`src/rtl/dl_meas_ctrl.sv`:
```
// dl_meas_ctrl
//   Delay-line measurement controller. Launches a rising edge into the
//   delay line, captures the thermometer tap snapshot at the closing edge of
//   the launch cycle, and converts it to a tap count with a popcount. This is
//   repeated for 2^LOG2_AVG samples. The block then reports the average,
//   minimum and maximum counts, plus a stuck-tap error flag.
//
// Ports
//   clk, rst    : clock, asynchronous active-high reset
//   i_start     : request a measurement (sampled in IDLE only)
//   i_tap       : raw thermometer taps, bit 0 nearest the launch point
//   o_launch    : edge driven into the delay line (high for the LAUNCH cycle)
//   o_busy      : high in every state except IDLE
//   o_valid     : one-cycle pulse; result outputs are valid from this cycle
//   o_avg       : floor(sum of counts / SAMPLES)
//   o_min/o_max : extreme per-sample counts
//   o_err       : some tap was still high at the end of a drain period
module dl_meas_ctrl #(
  parameter int TAPS      = 32,
  parameter int LOG2_AVG  = 4,
  parameter int DRAIN_CYC = 4,
  localparam int CW       = $clog2(TAPS + 1)
) (
  input  logic            clk,
  input  logic            rst,
  input  logic            i_start,
  input  logic [TAPS-1:0] i_tap,
  output logic            o_launch,
  output logic            o_busy,
  output logic            o_valid,
  output logic [CW-1:0]   o_avg,
  output logic [CW-1:0]   o_min,
  output logic [CW-1:0]   o_max,
  output logic            o_err
);

  localparam int SAMPLES = 1 << LOG2_AVG;
  localparam int AW      = CW + LOG2_AVG;          // holds SAMPLES*TAPS
  localparam int SW      = LOG2_AVG + 1;           // reaches SAMPLES
  localparam int DW      = $clog2(DRAIN_CYC + 1);

  typedef enum logic [2:0] {
    S_IDLE, S_LAUNCH, S_SAMPLE, S_DRAIN, S_DONE
  } state_t;

  state_t          state_q, state_d;
  logic [TAPS-1:0] tap_q, tap_d;
  logic [AW-1:0]   acc_q, acc_d;
  logic [CW-1:0]   min_q, min_d;
  logic [CW-1:0]   max_q, max_d;
  logic            err_q, err_d;
  logic [SW-1:0]   smp_q, smp_d;
  logic [DW-1:0]   drn_q, drn_d;
  logic [CW-1:0]   avg_q, avg_d;
  logic [CW-1:0]   omin_q, omin_d;
  logic [CW-1:0]   omax_q, omax_d;
  logic            oerr_q, oerr_d;
  logic [CW-1:0]   cnt;

  // Popcount rather than leading-ones so bubbles in the thermometer code
  // still contribute every high tap.
  always_comb begin
    cnt = '0;
    for (int i = 0; i < TAPS; i++) cnt = cnt + CW'(tap_q[i]);
  end

  always_comb begin
    state_d = state_q;
    tap_d   = tap_q;
    acc_d   = acc_q;
    min_d   = min_q;
    max_d   = max_q;
    err_d   = err_q;
    smp_d   = smp_q;
    drn_d   = drn_q;
    avg_d   = avg_q;
    omin_d  = omin_q;
    omax_d  = omax_q;
    oerr_d  = oerr_q;
    case (state_q)
      S_IDLE: begin
        if (i_start) begin
          state_d = S_LAUNCH;
          acc_d   = '0;
          smp_d   = '0;
          min_d   = CW'(TAPS);
          max_d   = '0;
          err_d   = 1'b0;
        end
      end
      S_LAUNCH: begin
        tap_d   = i_tap;
        state_d = S_SAMPLE;
      end
      S_SAMPLE: begin
        acc_d   = acc_q + AW'(cnt);
        if (cnt < min_q) min_d = cnt;
        if (cnt > max_q) max_d = cnt;
        smp_d   = smp_q + 1'b1;
        drn_d   = '0;
        state_d = S_DRAIN;
      end
      S_DRAIN: begin
        drn_d = drn_q + 1'b1;
        if (drn_q == DW'(DRAIN_CYC - 1)) begin
          err_d = err_q | (|i_tap);
          if (smp_q == SW'(SAMPLES)) begin
            // Results are loaded on the edge into DONE so they are already
            // valid while o_valid is high; err_d folds in this last check.
            state_d = S_DONE;
            avg_d   = acc_q[AW-1:LOG2_AVG];
            omin_d  = min_q;
            omax_d  = max_q;
            oerr_d  = err_d;
          end else begin
            state_d = S_LAUNCH;
          end
        end
      end
      S_DONE:  state_d = S_IDLE;
      default: state_d = S_IDLE;
    endcase
  end

  always_ff @(posedge clk or posedge rst) begin
    if (rst) begin
      state_q <= S_IDLE;
      tap_q   <= '0;
      acc_q   <= '0;
      min_q   <= '0;
      max_q   <= '0;
      err_q   <= 1'b0;
      smp_q   <= '0;
      drn_q   <= '0;
      avg_q   <= '0;
      omin_q  <= '0;
      omax_q  <= '0;
      oerr_q  <= 1'b0;
    end else begin
      state_q <= state_d;
      tap_q   <= tap_d;
      acc_q   <= acc_d;
      min_q   <= min_d;
      max_q   <= max_d;
      err_q   <= err_d;
      smp_q   <= smp_d;
      drn_q   <= drn_d;
      avg_q   <= avg_d;
      omin_q  <= omin_d;
      omax_q  <= omax_d;
      oerr_q  <= oerr_d;
    end
  end

  // All decoded straight from the state flop, so they are glitch-free
  // registered signals and drop together with reset.
  assign o_launch = (state_q == S_LAUNCH);
  assign o_busy   = (state_q != S_IDLE);
  assign o_valid  = (state_q == S_DONE);
  assign o_avg    = avg_q;
  assign o_min    = omin_q;
  assign o_max    = omax_q;
  assign o_err    = oerr_q;

endmodule

```
`config.mk`:
```
export PLATFORM = ihp-sg13g2
export DESIGN_NAME = dl_meas_ctrl
export DESIGN_NICKNAME = d
export VERILOG_FILES = /design/src/rtl/dl_meas_ctrl.sv
export SDC_FILE = /design/constraint.sdc
export NUM_CORES = 1
export LEC_CHECK = 0
export BUFFER_PORTS_ARGS = -buffer_cell sg13g2_buf_2
export CAP_MARGIN = 30
export CELL_PAD_IN_SITES_DETAIL_PLACEMENT = 1
export CELL_PAD_IN_SITES_GLOBAL_PLACEMENT = 1
export CORE_MARGIN = 20
export CORE_UTILIZATION = 50
export DETAILED_ROUTE_END_ITERATION = 7
export PLACE_DENSITY_LB_ADDON = 0.1
export SYNTH_ARGS = -nofsm -noshare
export SYNTH_HDL_FRONTEND = slang
export SYNTH_SLANG_ARGS = --single-unit
```
`constraint.sdc`:
```
create_clock -name clk -period 5.9 [get_ports clk]
set_clock_uncertainty 0.1 [all_clocks]
set_input_delay 1.475 -clock clk [delete_from_list [all_inputs] [get_ports clk]]
set_output_delay 1.475 -clock clk [all_outputs]
set_load 0.02 [all_outputs]
```
# Word level (Yosys, flattened, before mapping)
# Cells that the tools add are included.
# totals
regBits	85
latch_bits	0
ramBits	0
romBits	0
out_inout_bits	22
word_cells	89
memories	0
# op_classes
n_addsub	34
multipliers	0
div_mod_pow	0
n_lt_le_gt_ge	2
eq_ne	10
shifts	0
mux	18
bitwise	1
reduce_logical	12
# ops
operator	n
adder 6 x 1 -> 6 bit	26
OR reduction 32 bit	1
2-to-1 mux 6 bit	4
one-hot mux 6 bit (2 select lines)	2
one-hot mux 10 bit (2 select lines)	1
one-hot mux 3 bit (4 select lines)	1
AND reduction 3 bit	4
adder 10 x 6 -> 10 bit	1
2-to-1 mux 10 bit	1
one-hot mux 5 bit (2 select lines)	1
== test 3 x 2 -> 1 bit (second input constant)	3
2-to-1 mux 3 bit	3
!= test 2 bit (second input constant)	4
adder 5 x 1 -> 6 bit	1
> comparator 6 bit	1
less-than comparator 6 bit	1
one-hot mux 3 bit (2 select lines)	1
nonzero test 2 bit	3
adder 4 x 1 -> 5 bit	1
adder 5 x 1 -> 5 bit (second input constant)	1
== test 5 bit (second input constant)	1
2-to-1 mux 5 bit	1
adder 3 x 1 -> 4 bit	1
AND reduction 2 bit	2
10 further kinds	11

# Depth between registers and ports, before layout
# Gate-level depths: netlist (run 1).
# depth
ltp_word	34
mapped_depth	23

# Worst setup path after synthesis (run 1)
# OpenSTA, ideal clock, no wires.
# synth_timing
kind	reg-to-reg
startpoint	register tap_q[7]
endpoint	register acc_q[7]
setup_time_ps	118
arrival_time_ps	3059
setup_slack_ps	2623
stages_incl_launch_ff	20
n_path_buf	2
cell_sequence	dfrbpq_1 -> buf_2 -> xnor2_1 -> mux2_1 -> a22oi_1 -> nand2_1 -> nor3_1 -> o21ai_1 -> buf_4 -> a21oi_2 -> mux2_1 -> nand2_1 -> xor2_1 -> xor2_1 -> xor2_1 -> o21ai_1 -> a221oi_1 -> nor4_2 -> a21oi_1 -> mux2_1
# synth_between
elab_chain_len	27
# synth_lines
element	line	source
start: declaration	47	logic [TAPS-1:0] tap_q, tap_d;
start signal: assignment	141	tap_q <= tap_d;
adder 6 x 1 -> 6 bit (25 in series)	64	for (int i = 0; i < TAPS; i++) cnt = cnt + CW'(tap_q[i]);
adder 10 x 6 -> 10 bit	96	acc_d = acc_q + AW'(cnt);
one-hot mux 10 bit (2 select lines)	80	case (state_q)
end signal: assignment	129	acc_q <= '0;
end signal: assignment	142	acc_q <= acc_d;
end: declaration	48	logic [AW-1:0] acc_q, acc_d;
# No other way between the ends.
# A chain may end at the register's enable or synchronous reset.

# Final worst setup path (run 1)
# layout_timing
startpoint	register tap_q[27]
endpoint	register acc_q[7]
# layout_between
elab_chain_len	7
# layout_lines
element	line
adder 6 x 1 -> 6 bit (5 in series)	64
adder 10 x 6 -> 10 bit	96
one-hot mux 10 bit (2 select lines)	80
# No other way between the ends.

==> impl_results.md, run 1 <==
* Status: finished with violations
* Failing checks: max-fanout violations
* CTS H-tree lvls at 4
* Placed Area at 11000 µm²
* Hpwl dp at 17300 µm
* Max-cap violations at 0
* Syn avg cell area at 15.6 µm²
* Top-count cell post-synth: dfrbpq_1
* Share of cells above drive strength 1 at 11.8%
* Critical Path End Type: flip-flop
* Synth cell count leaders: 85 x dfrbpq_1, 63 x mux2_1, 62 x o21ai_1
* Buf/Inv on CP at 1
* CP most frequent cell: xnor2_1
* Netlist Area Pre-Place at 10700 µm²
* Final Hold Viols at 0
* Max-fanout violation count at 1
* Clock-pin slew on the worst setup and hold paths at 30 ps
* Worst Hold Class: flip-flop to flip-flop
* Wire per inst at 29.2 µm
* Fin util at 56.5%
* IO Port Bufs at 56
* Critical path data arrival time at 4320 ps
* Final Max Tran Viols at 0
* Placement Rows at 38
* Hold-fix buffers, CTS at 0
* Post-synth top flop: dfrbpq_1
* Max frequency at 0.236 GHz
* Warnings from Yosys at 1
* Pin count of the biggest net entering global routing at 17
* First-pass GRT wire length at 35800 µm
* # IOs at 57
* Core Area at 21000 µm²
* Setup tns final at 0 ps
* Sequential area share after synthesis at 38.8%
* CTS buffer count at 17
* Starting density of the core at 51.2%
* Grt ovf at 0
* Post-cts repair resize count at 0
* Well Taps at 0
* Synth top area share at 38.8%
* Syn Inst Count at 689
* Drc violations at 0
* Synth unique cells at 39
* Synth Net Count at 724
* Top cells by area, synth: dfrbpq_1 39%, mux2_1 11%, xnor2_1 5.4%
* Antenna viol nets, final at 0
* Setup violators final at 0
* GPL Wtd Cong at 0.519
* Initial antenna violation count at 0
* Crit Path Max Fanout at 8
* CTS tree: built
* CTS root buf: buf_8
* Pre-antenna DRT Iters at 4
* DIE AREA at 34800 µm²
* Area growth from synthesis to layout at 10.3%
* Slew HR at 81.0%
* Post-CTS setup buffer count at 0
* Via count at 5195
* CP peak stage delay at 360 ps
* Via/cell ratio at 6.80
* Vias in the first global route at 5485
* Later-pin clock latency in the skew report at 300 ps
* Routed WL at 22300 µm
* Critical Path RT at 5980 ps
* Die height at 187 µm
* Critical-path cell list: xnor2_1, xnor2_1, xnor2_1, xor2_1, xnor2_1, o21ai_1, a221oi_1, o21ai_1, and4_1, nor4_2, buf_1, nand2_2, nand2_2, xnor2_1, a221oi_1, nor4_2, a21oi_1, mux2_1
* Nets at 790
* Initial detailed-routing violation count at 159
* Final period utilization at 71.9%
* Bufs on Longest Clock Path at 2
* Slowest stage cell, crit path: nor4_2
* Final instance area at 11800 µm²
* GRT Overall Usage at 8.95%
* ANT cells at 0
* Worst Setup Start Kind: flip-flop
* Yosys reg bits at 85
* Die X at 187 µm
* Kind of cell adding the most delay to the critical path: XOR/XNOR gates
* Yosys top cell by area: dfrbpq_1
* WS Path Type: flip-flop to flip-flop
* Period minus WS final at 4240 ps
* # clock sinks at 85
* RSZ-0062 raised after global routing: no
* Slew of the pin with the lowest slew margin at 476 ps
layout make-up:
class / instances / area, µm²
Timing Repair Buffer: 93 / 777
Inverter: 23 / 127
Sequential cell: 85 / 4160
Clock inverter: 11 / 59.9
Multi-Input combinational cell: 535 / 5970
Clock buffer: 17 / 749
Fill cell: 1378 / 9110
layout by cell type, fill, tap and decap left out, types with 12 or more instances in the layout:
| cell type | instances |
|---|---|
| nor4_1 | 16 |
| nand4_1 | 12 |
| or3_1 | 14 |
| o21ai_1 | 62 |
| or2_1 | 15 |
| dfrbpq_1 | 85 |
| inv_1 | 33 |
| buf_16 | 16 |
| nand3_1 | 25 |
| xnor2_1 | 40 |
| a22oi_1 | 18 |
| buf_1 | 37 |
| nor3_1 | 14 |
| nor2_1 | 55 |
| and3_1 | 12 |
| a221oi_1 | 13 |
| a21oi_1 | 40 |
| nand2_1 | 45 |
| buf_2 | 56 |
| mux2_1 | 63 |
| and2_1 | 18 |
| a21o_1 | 16 |
through the flow:
step,hold WS [ps],instances,worst slack [ps]
floorplan,171,689,2620
global placement,189,736,2080
detailed placement,200,736,1890
CTS,213,764,1770
global route,228,764,1360
finish,203,764,1660
layer usage:
| metal | GRT usage, % | routed length (µm) | vias up |
|---|---|---|---|
| Metal3 | 13.9 | 9710 | 82 |
| Metal5 | 0 | 0 | - |
| Metal2 | 22.8 | 12000 | 2455 |
| Metal4 | 0.105 | 578 | 0 |
| Metal1 | - | - | 2658 |
sequential cells by signal (all words and copies together) (netlist names):
register and count:
o_err 1, err_q 1, o_min 6, min_q 6, drn_q 3, o_avg 6, tap_q 32, o_max 6
state_q 3, max_q 6, acc_q 10, smp_q 5
cells by family (layout without fill, tap and decap cells):
kind of cell              count (synthesis)  in the layout  synth area share (%)
and+or+nand+nor                         268            268                  23.4
buffers and inverters                    69            144                  5.61
AOI/OAI and AO/OA                       153            153                  14.6
xor gates and xnor gates                 50             50                  6.76
muxes                                    64             64                  10.8
DFF                                      85             85                  38.8
final timing paths:
check | start | end | slack (ps) | cells after the start
worst max-delay path | tap_q[27] | acc_q[7] | 1660 | 18
worst min-delay path | smp_q[4] | smp_q[4] | 200 | 1
worst max register to register | tap_q[27] | acc_q[7] | 1660 | 18
worst min register to register | smp_q[4] | smp_q[4] | 200 | 1
max in group asynchronous | rst | o_min[1] | 3380 | 6
min in group asynchronous | rst | tap_q[21] | 1380 | 2
Power of run 1 is not shown: default switching activity piles up to over one toggle a cycle in this logic, so the estimate is an artifact.
==> inputs of run 2 (changes only) <==
--- a/config.mk
+++ b/config.mk
@@ -10,7 +10,7 @@
 export CELL_PAD_IN_SITES_DETAIL_PLACEMENT = 1
 export CELL_PAD_IN_SITES_GLOBAL_PLACEMENT = 1
 export CORE_MARGIN = 20
-export CORE_UTILIZATION = 50
+export CORE_UTILIZATION = 49
 export DETAILED_ROUTE_END_ITERATION = 7
 export PLACE_DENSITY_LB_ADDON = 0.1
 export SYNTH_ARGS = -nofsm -noshare
==> constraint.sdc (replaced) <==
create_clock -name clk -period 4.33 [get_ports clk]
set_clock_uncertainty 0.1 [all_clocks]
set_input_delay 1.0825 -clock clk [delete_from_list [all_inputs] [get_ports clk]]
set_output_delay 1.0825 -clock clk [all_outputs]
set_load 0.02 [all_outputs]
==> impl_results.md, run 2 (same netlist as run 1, synthesis figures left out) <==
* Status: finished with violations
* Failing checks: max-fanout violations
* Initial detailed-routing violation count at 229
* Later-pin clock latency in the skew report at 300 ps
* Initial antenna violation count at 0
* GRT Overall Usage at 8.61%
* Critical path data arrival time at 4140 ps
* Metal3 WL at 9920 µm
* Placement Rows at 38
* CTS H-tree lvls at 4
* Final hold slack at 211 ps
* Final instance area at 11900 µm²
* Share of cells above drive strength 1 at 12.1%
* Wire per inst at 29.1 µm
* Max frequency at 0.247 GHz
* CP most frequent cell: xnor2_1
* Bufs on Longest Clock Path at 2
* CP peak stage delay at 300 ps
* Final Hold Viols at 0
* Via count at 5175
* Pre-CTS setup slack at 294 ps
* Critical-path cell list: buf_1, xnor2_1, xnor2_1, xnor2_1, xor2_1, xnor2_1, buf_2, or2_2, a221oi_1, o21ai_1, and4_1, nor4_2, buf_1, nand2_2, nand2_2, xnor2_1, a221oi_1, nor4_2, a21oi_1, mux2_1
* Crit Path Max Fanout at 8
* Well Taps at 0
* Final Max Tran Viols at 0
* Commonest non-fill, non-tap cell in the layout: dfrbpq_1
* Slew of the pin with the lowest slew margin at 410 ps
* FILL cells at 1427
* WL Metal4 at 241 µm
* Post-CTS setup buffer count at 0
* Max FFs per register at 32
* # clock sinks at 85
* Pre-antenna DRT Iters at 4
* Worst Hold Launch: smp_q[4]
* Grt ovf at 0
* Drc violations at 0
* Post-cts repair resize count at 0
* ANT cells at 0
* Metal2 Routed Length at 12300 µm
* Worst setup margin at 275 ps
* R2r setup slk at 280 ps
* Core Area at 21200 µm²
* Die height at 188 µm
* Vias in the first global route at 5479
* Pin count of the biggest net entering global routing at 17
* First-pass GRT wire length at 36000 µm
* Critical Path RT at 4420 ps
* IO Port Bufs at 56
* Hold Crit Endpoint: smp_q[4]
* Final period utilization at 93.6%
* GPL Wtd Cong at 0.532
* Starting density of the core at 50.6%
* CTS buffer count at 17
* Reg with most FFs: tap_q
* Slowest stage cell, crit path: xor2_1
* Kind of cell adding the most delay to the critical path: XOR/XNOR gates
* Commonest cells after routing, fill and taps aside: 85 x dfrbpq_1, 63 x mux2_1, 62 x o21ai_1
* Fin util at 56.0%
* Period minus WS final at 4050 ps
* Worst reg2reg path depth at 20
* Multi-input logic area at 5970 µm²
* WS Path Type: flip-flop to flip-flop
* Nets at 796
* Reg-to-Reg Start: tap_q[19]
* Hpwl dp at 17600 µm
* Hold depth at 1
* Max-cap violations at 0
* FF/Latch Area at 4160 µm²
* Biggest regs: tap_q (32), acc_q (10)
* Setup violators final at 0
* Area growth from synthesis to layout at 10.8%
* Buf/Inv on CP at 3
* Slew HR at 83.6%
* Via/cell ratio at 6.72
* Critical Path End Type: flip-flop
* Routed WL at 22400 µm
* Clock-pin slew on the worst setup and hold paths at 30 ps
* Max-fanout violation count at 1
* Placed Area at 11000 µm²
* CTS root buf: buf_8
* CTS tree: built
* R2R Path End: acc_q[8]
* Worst Setup Start Kind: flip-flop
* Worst Hold Class: flip-flop to flip-flop
* Die X at 188 µm
* Hold-fix buffers, CTS at 0
* Antenna viol nets, final at 0
* # IOs at 57
* DIE AREA at 35400 µm²
run 2: changes by cell type in the layout (fill, tap and decap cells not counted), sizes merged:
cell,previous run,this run
buf,110,116
run 2: metrics by stage:
stage | cells | setup TNS (ps)
after floorplan | 689 | 0
after global placement | 736 | 0
after global routing | 770 | -4.21
after CTS | 764 | 0
final | 770 | 0
after detailed placement | 736 | 0
run 2: how the worst max path moves through the flow:
stage	endpoint	cells after the start	from
floorplan	acc_q[7]	19	tap_q[7]
global placement	acc_q[8]	17	tap_q[13]
detailed placement	acc_q[8]	18	tap_q[13]
CTS	acc_q[9]	19	tap_q[19]
global route	acc_q[9]	18	tap_q[27]
finish	acc_q[8]	20	tap_q[19]
run 2: area by class of cell:
cell class	instances	share of cell area (%)
inverter	23	1.07
timing repair buffer	99	6.94
clock buffer	17	6.30
multi-input combinational	535	50.2
clock inverter	11	0.503
sequential	85	35.0
run 2: metal layers:
layer / vias up / track usage (%) / part of all wire (%)
Metal5: - / 0 / 0
Metal4: 0 / 0 / 1.1
Metal3: 49 / 13.7 / 44
Metal2: 2461 / 21.6 / 55
Metal1: 2665 / - / -
Power of run 2 is left out for the same reason.
